### src/rtl/fsm_01010_detector_pkg.sv
// ---------------------------------------------------------------------------
// fsm_01010_detector_pkg
//   Shared types and constants for the 0-1-0-1-0 serial sequence detector.
//   - state_t : 3-bit state encoding S0..S5 (codes 6 and 7 are unused)
//   - PATTERN : the detected bit sequence, first received bit in the MSB
// ---------------------------------------------------------------------------
package fsm_01010_detector_pkg;

  localparam int PATTERN_LEN = 5;

  // PATTERN[4] is the first bit on the wire, PATTERN[0] the last.
  localparam logic [PATTERN_LEN-1:0] PATTERN = 5'b01010;

  typedef enum logic [2:0] {
    S0 = 3'd0,
    S1 = 3'd1,
    S2 = 3'd2,
    S3 = 3'd3,
    S4 = 3'd4,
    S5 = 3'd5
  } state_t;

endpackage

### src/rtl/fsm_01010_detector_sat_counter.sv
// ---------------------------------------------------------------------------
// fsm_01010_detector_sat_counter
//   Saturating up-counter used for the debug match count. Holds at all-ones
//   instead of wrapping.
// Ports:
//   clk    in   1   rising-edge clock
//   rst    in   1   asynchronous reset, active-high, clears count
//   inc    in   1   increment request for this cycle
//   count  out  W   current count value
// ---------------------------------------------------------------------------
module fsm_01010_detector_sat_counter #(
  parameter int W = 8
) (
  input  logic         clk,
  input  logic         rst,
  input  logic         inc,
  output logic [W-1:0] count
);

  logic at_max;

  assign at_max = (count == {W{1'b1}});

  always_ff @(posedge clk or posedge rst) begin
    if (rst) begin
      count <= '0;
    end else if (inc && !at_max) begin
      count <= count + 1'b1;
    end
  end

endmodule

### src/rtl/fsm_01010_detector.sv
// ---------------------------------------------------------------------------
// fsm_01010_detector
//   Moore detector for the serial pattern 0-1-0-1-0 on x, one bit per rising
//   clk edge. y is high for the single cycle the FSM sits in S5. Overlapping
//   matches are optional; a saturating counter tracks detections for debug.
// Parameters:
//   OVERLAP      1: reuse suffix "0101" after a match; 0: restart after match
//   CNT_W        width of match_count
// Ports:
//   clk          in   1      rising-edge clock
//   rst          in   1      asynchronous reset, active-high
//   x            in   1      serial data bit
//   y            out  1      high while in S5 (01010 just received)
//   match_count  out  CNT_W  detections since reset, saturating
//
//   state | meaning
//   ------+-----------------------------
//   S0    | idle, no useful history
//   S1    | received "0"
//   S2    | received "01"
//   S3    | received "010"
//   S4    | received "0101"
//   S5    | received "01010", y = 1
// ---------------------------------------------------------------------------
module fsm_01010_detector
  import fsm_01010_detector_pkg::*;
#(
  parameter int OVERLAP = 1,
  parameter int CNT_W   = 8
) (
  input  logic             clk,
  input  logic             rst,
  input  logic             x,
  output logic             y,
  output logic [CNT_W-1:0] match_count
);

  state_t state_q;
  state_t state_d;
  logic   enter_s5;

  always_ff @(posedge clk or posedge rst) begin
    if (rst) begin
      state_q <= S0;
    end else begin
      state_q <= state_d;
    end
  end

  // Each state advances when x equals the next expected pattern bit; on a
  // mismatch it falls back to the longest history that is still a prefix.
  always_comb begin
    state_d = S0;
    case (state_q)
      S0: state_d = (x == PATTERN[4]) ? S1 : S0;
      S1: state_d = (x == PATTERN[3]) ? S2 : S1;
      S2: state_d = (x == PATTERN[2]) ? S3 : S0;
      S3: state_d = (x == PATTERN[1]) ? S4 : S1;
      S4: state_d = (x == PATTERN[0]) ? S5 : S0;
      S5: begin
        if (x == PATTERN[4]) begin
          state_d = S1;
        end else begin
          // "01010" + '1' ends in "0101", reusable only when overlapping.
          state_d = (OVERLAP != 0) ? S4 : S0;
        end
      end
      default: state_d = S0;
    endcase
  end

  assign y        = (state_q == S5);
  assign enter_s5 = (state_d == S5) && (state_q != S5);

  fsm_01010_detector_sat_counter #(
    .W(CNT_W)
  ) u_match_cnt (
    .clk  (clk),
    .rst  (rst),
    .inc  (enter_s5),
    .count(match_count)
  );

endmodule

### config.mk
export PLATFORM = ihp-sg13g2
export DESIGN_NAME = fsm_01010_detector
export DESIGN_NICKNAME = d
export VERILOG_FILES = /design/src/rtl/fsm_01010_detector_pkg.sv /design/src/rtl/fsm_01010_detector_sat_counter.sv /design/src/rtl/fsm_01010_detector.sv
export SDC_FILE = /design/constraint.sdc
export NUM_CORES = 1
export LEC_CHECK = 0
export ABC_AREA = 1
export BUFFER_PORTS_ARGS = -buffer_cell sg13g2_buf_2
export CAP_MARGIN = 20
export CORE_AREA = 20 20 83 86
export CTS_CLUSTER_DIAMETER = 80
export DETAILED_ROUTE_END_ITERATION = 6
export DIE_AREA = 0 0 103 106
export GPL_ROUTABILITY_DRIVEN = 0
export SLEW_MARGIN = 10
export SYNTH_ARGS = -nofsm -noshare
export SYNTH_HDL_FRONTEND = slang
export SYNTH_HIERARCHICAL = 1
export SYNTH_SLANG_ARGS = --single-unit
### constraint.sdc
create_clock -name clk -period 1.1 [get_ports clk]
set_input_delay 0.11 -clock clk [delete_from_list [all_inputs] [get_ports clk]]
set_output_delay 0.11 -clock clk [all_outputs]
set_load 0.1 [all_outputs]
Word-level counts from Yosys, hierarchy flattened
Index checks and enable logic that the tools add are counted.

Register bits: 11. Input port bits: 3. Output and inout port bits: 9. Word-level logic and storage cells: 22.

$add $sub $neg: 1. Eq/ne operators: 8. Multiplexer cells: 6. Reduce and logical (&&, ||, !) cells: 5.

Operators with widths (count): 3-bit case mux with 5 select lines (1); 3-bit == test (second input constant) (3); 8-bit by 1-bit adder with 8-bit output (second input constant) (1); 8-bit == test (second input constant) (1); 3-bit by 2-bit == test with 1-bit output (second input constant) (2); 3-bit two-way mux (2); 2-bit two-way mux (2); 3-bit by 1-bit == test with 1-bit output (second input constant) (1); 3-bit logical NOT (1); 3-bit inequality test (second input constant) (1); 1-bit logical AND (2); 2-bit OR reduction (1); 1-bit logical NOT (1); 1-bit two-way mux (1).

Depth between registers and ports, before layout
Depth in word-level cells: 6. Gate-level depth with buffers: 8. Depth with buffers taken out: 8.

Modules after synthesis
Netlist, hierarchy kept.

By module, submodules not included: fsm_01010_detector_sat_counter (times used 1, cells each 52, area an instance 769.3 sq um, sequential area each 391.9 sq um); fsm_01010_detector (times used 1, cells each 18, area an instance 286.7 sq um, sequential area each 147.0 sq um).

Least setup slack after synthesis
OpenSTA, ideal clock, no wires.

Kind: register -> register. Start: register u_match_cnt.count[0]. End: register u_match_cnt.count[5]. Library setup time: 119 ps. Arrival: 1265 ps. Data required time: 981 ps. Slack: -284 ps. Stages on the path, launching flop included: 8. Path buffers: 1. Period minus slack after synthesis: 1384 ps. Path through: dfrbpq_1 > nand3_1 > nor3_2 > nand4_1 > buf_4 > nand2_2 > nand2_1 > nand2_1.

Longest elaborated chain between the ends: 3. Elaborated cells on any way between the ends: 4. Those cells by class: add/sub (1); eq/ne (1); reduce/logical (2).

RTL lines: start: declaration (RTL line fsm_01010_detector_sat_counter.sv:17) `output logic [W-1:0] count`; start signal: assignment (RTL line fsm_01010_detector_sat_counter.sv:28) `count <= count + 1'b1;`; parallel branches: the longest is 3 deep, another holds 8-bit by 1-bit adder with 8-bit output.

Several ways; the timed one is not identified. A chain may end at the register's enable or synchronous reset.

Worst setup path after layout
Start: register u_match_cnt.count[0]. End: register u_match_cnt.count[4].

The elaborated chain is that of the path after synthesis.

==> results_dict.tcl <==
set metrics [dict create \
    syn-instance-count 70 \
    die_height_um 106 \
    cp_max_fo 8 \
    hold_depth 2 \
    min_period_ps 987 \
    ir_drop_v 0.00617 \
    path_clk_slew_ps 60 \
    cp-start-kind "flip-flop" \
    maxSlewViolCount 0 \
    dpl.hpwl_mm 1.36 \
    layout_setup_ws_ps 113 \
    cts_tree "done" \
    ys.flop_type "dfrbpq_1" \
    final_net_count 92 \
    crit_type "reg -> reg" \
    worstMarginPinSlew_ps 239 \
    drc 0 \
    coreArea_um2 3770 \
    rows 16 \
    initial_core_util_pct 28.0 \
    grt_pass1_vias 516 \
    die_area_um2 10900 \
    seqPwrFrac_pct 66.0 \
    synth_top_cells_by_count "nand2_1 (18), dfrbpq_1 (11), nand3_1 (10), inv_1 (9), nand2_2 (3)" \
    dieWidth_um 103 \
    dp_slack_ps 77.8 \
    setup_viol 0 \
    grt_pass1_wl_mm 2.97 \
    hp-class "in -> reg" \
    p_int_uw 685 \
    post_synth_num_cell_types 18 \
    ys_seq_area_share_pct 51.0 \
    fin_crit_sh_pct 89.7 \
    total_power_uw 936 \
    cts_root_buf "buf_2" \
    taps 0 \
    tns_ps 0 \
    numCtsBuffers 3 \
    grt_overflow 0 \
    synth_nets 73 \
    grt_antenna_before_repair 0 \
    grt_usage_pct 2.57 \
    ff2ff_path_depth 7 \
    yosysWarnings 4 \
    status "finished, final reports clean" \
    syn_area_um2 1060 \
    fanout_violations 0 \
    via_per_inst 5.78 \
    fillers 264 \
    pwr-share-clk_pct 15.0 \
    synth.avg_cell_area_um2 15.1 \
    critPathCaptureType "flip-flop" \
    wl_per_cell_um 20.5 \
    p_sw_share_pct 26.8 \
    first_pass_iters 4 \
    hold_violations 0 \
    yosysTopAreaCellShare_pct 51.0 \
    drive_gt1_share_pct 31.8 \
    fin_skew_ps 1.79 \
    synth_area_leaders "dfrbpq_1 (51%), nand2_1 (12%), nand3_1 (8.6%)" \
    arrival_ps 1040 \
    max_freq_ghz 1.01 \
    grt_max_degree 9 \
    comb_power_share_pct 19.0 \
    cts_max_path_buffers 2 \
    p_per_area_nw_per_um2 766 \
    drtAntennaViolNets 0 \
    slew_headroom_pct 90.5 \
    rsz0062_at_grt "false" \
    htree_levels 1 \
    cts.sinks 11 \
    clk_latency_ps 170 \
    ys_ff_latch 11 \
    area_growth_pct 15.6 \
    ios 12 \
    portBuffers 11 \
    crit_required_ps 1150 \
    leakage_nw 162 \
    synth_most_common_cell "nand2_1" \
    p_sw_uw 251 \
    routed_wl_mm 1.80 \
    holdBufCountCts 0 \
    cap_violations 0 \
    diodes 0 \
    drt_iter0_drc 110 \
    synth_top_area_cell "dfrbpq_1" \
    vias 509 \
]
==> routing by layer <==
layer / part of all wire [%] / wire length (µm) / up-vias / track usage (%)
Metal5: 0 / 0 / - / 0
Metal4: 3.8 / 69 / 0 / 0
Metal3: 45 / 807 / 21 / 4.18
Metal2: 51 / 924 / 224 / 6.44
Metal1: - / - / 264 / -
==> metrics by stage <==
step	area (µm²)	hold slack (ps)	util, %	instances
detailed placement	1180	254	31.3	83
finish	1220	75.6	32.4	88
CTS	1210	68.3	32.1	87
global placement	1180	250	31.3	83
global route	1220	62.4	32.4	88
floorplan	1070	163	-	70
==> kinds of logic after synthesis <==
logic type | share of synthesized area [%]
flops | 51.0
simple gates | 33.5
xor+xnor | 5.50
compound gates | 3.95
buf+inv | 6.01
==> path summary, 6_finish.rpt <==
check                                        to  slack, ps            startpoint
max in group asynchronous  u_match_cnt/count[4]        730                   rst
max                        u_match_cnt/count[4]        110  u_match_cnt/count[0]
min                                  state_q[0]         80                     x
min in group asynchronous            state_q[1]        190                   rst
max reg2reg                u_match_cnt/count[4]        110  u_match_cnt/count[0]
min reg2reg                u_match_cnt/count[3]        310  u_match_cnt/count[3]
==> flip-flops by register name (all words and copies together), names as in the netlist <==
signal and cells:
state_q 3, u_match_cnt/count 8
==> area by class of cell <==
cell class	instances	area, µm²	area share, %
sequential	11	548	44.9
multi-input combinational	49	461	37.7
timing repair buffer	15	131	10.7
inverter	9	49.0	4.01
clock buffer	3	27.2	2.23
clock inverter	1	5.44	0.446
==> timing repair <==
action	CTS	global route
setup buffers	0	1
gates resized for setup	0	1
setup endpoints to repair	0	7
hold endpoints to repair	0	0
==> worst max-delay path, cell delays in order (launching register included) <==
cell	delay, ps
dfrbpq_2	230
nand3_1	120
nor3_2	100
nand4_1	100
buf_2	140
nand2_2	70
nand2_1	60
nand2_1	40
==> placed cells by master (no fill, tap or decap), types with 3 or more instances in the layout <==
master and instances:
nand2_2 3, buf_1 3, inv_1 10, nand3_1 10, dfrbpq_1 6, nand2_1 18
dfrbpq_2 5, buf_2 15
==> power groups by stage <==
stage          combinational, mW  clock [mW]  sequential, mW
2_1_floorplan             0.0509           0           0.715
3_3_place_gp               0.181           0           0.626
6_report                   0.178       0.140           0.618
5_1_grt                    0.189       0.159           0.624
3_5_place_dp               0.180           0           0.629
4_1_cts                    0.180       0.144           0.618
Power figures use the tool's default switching activity.
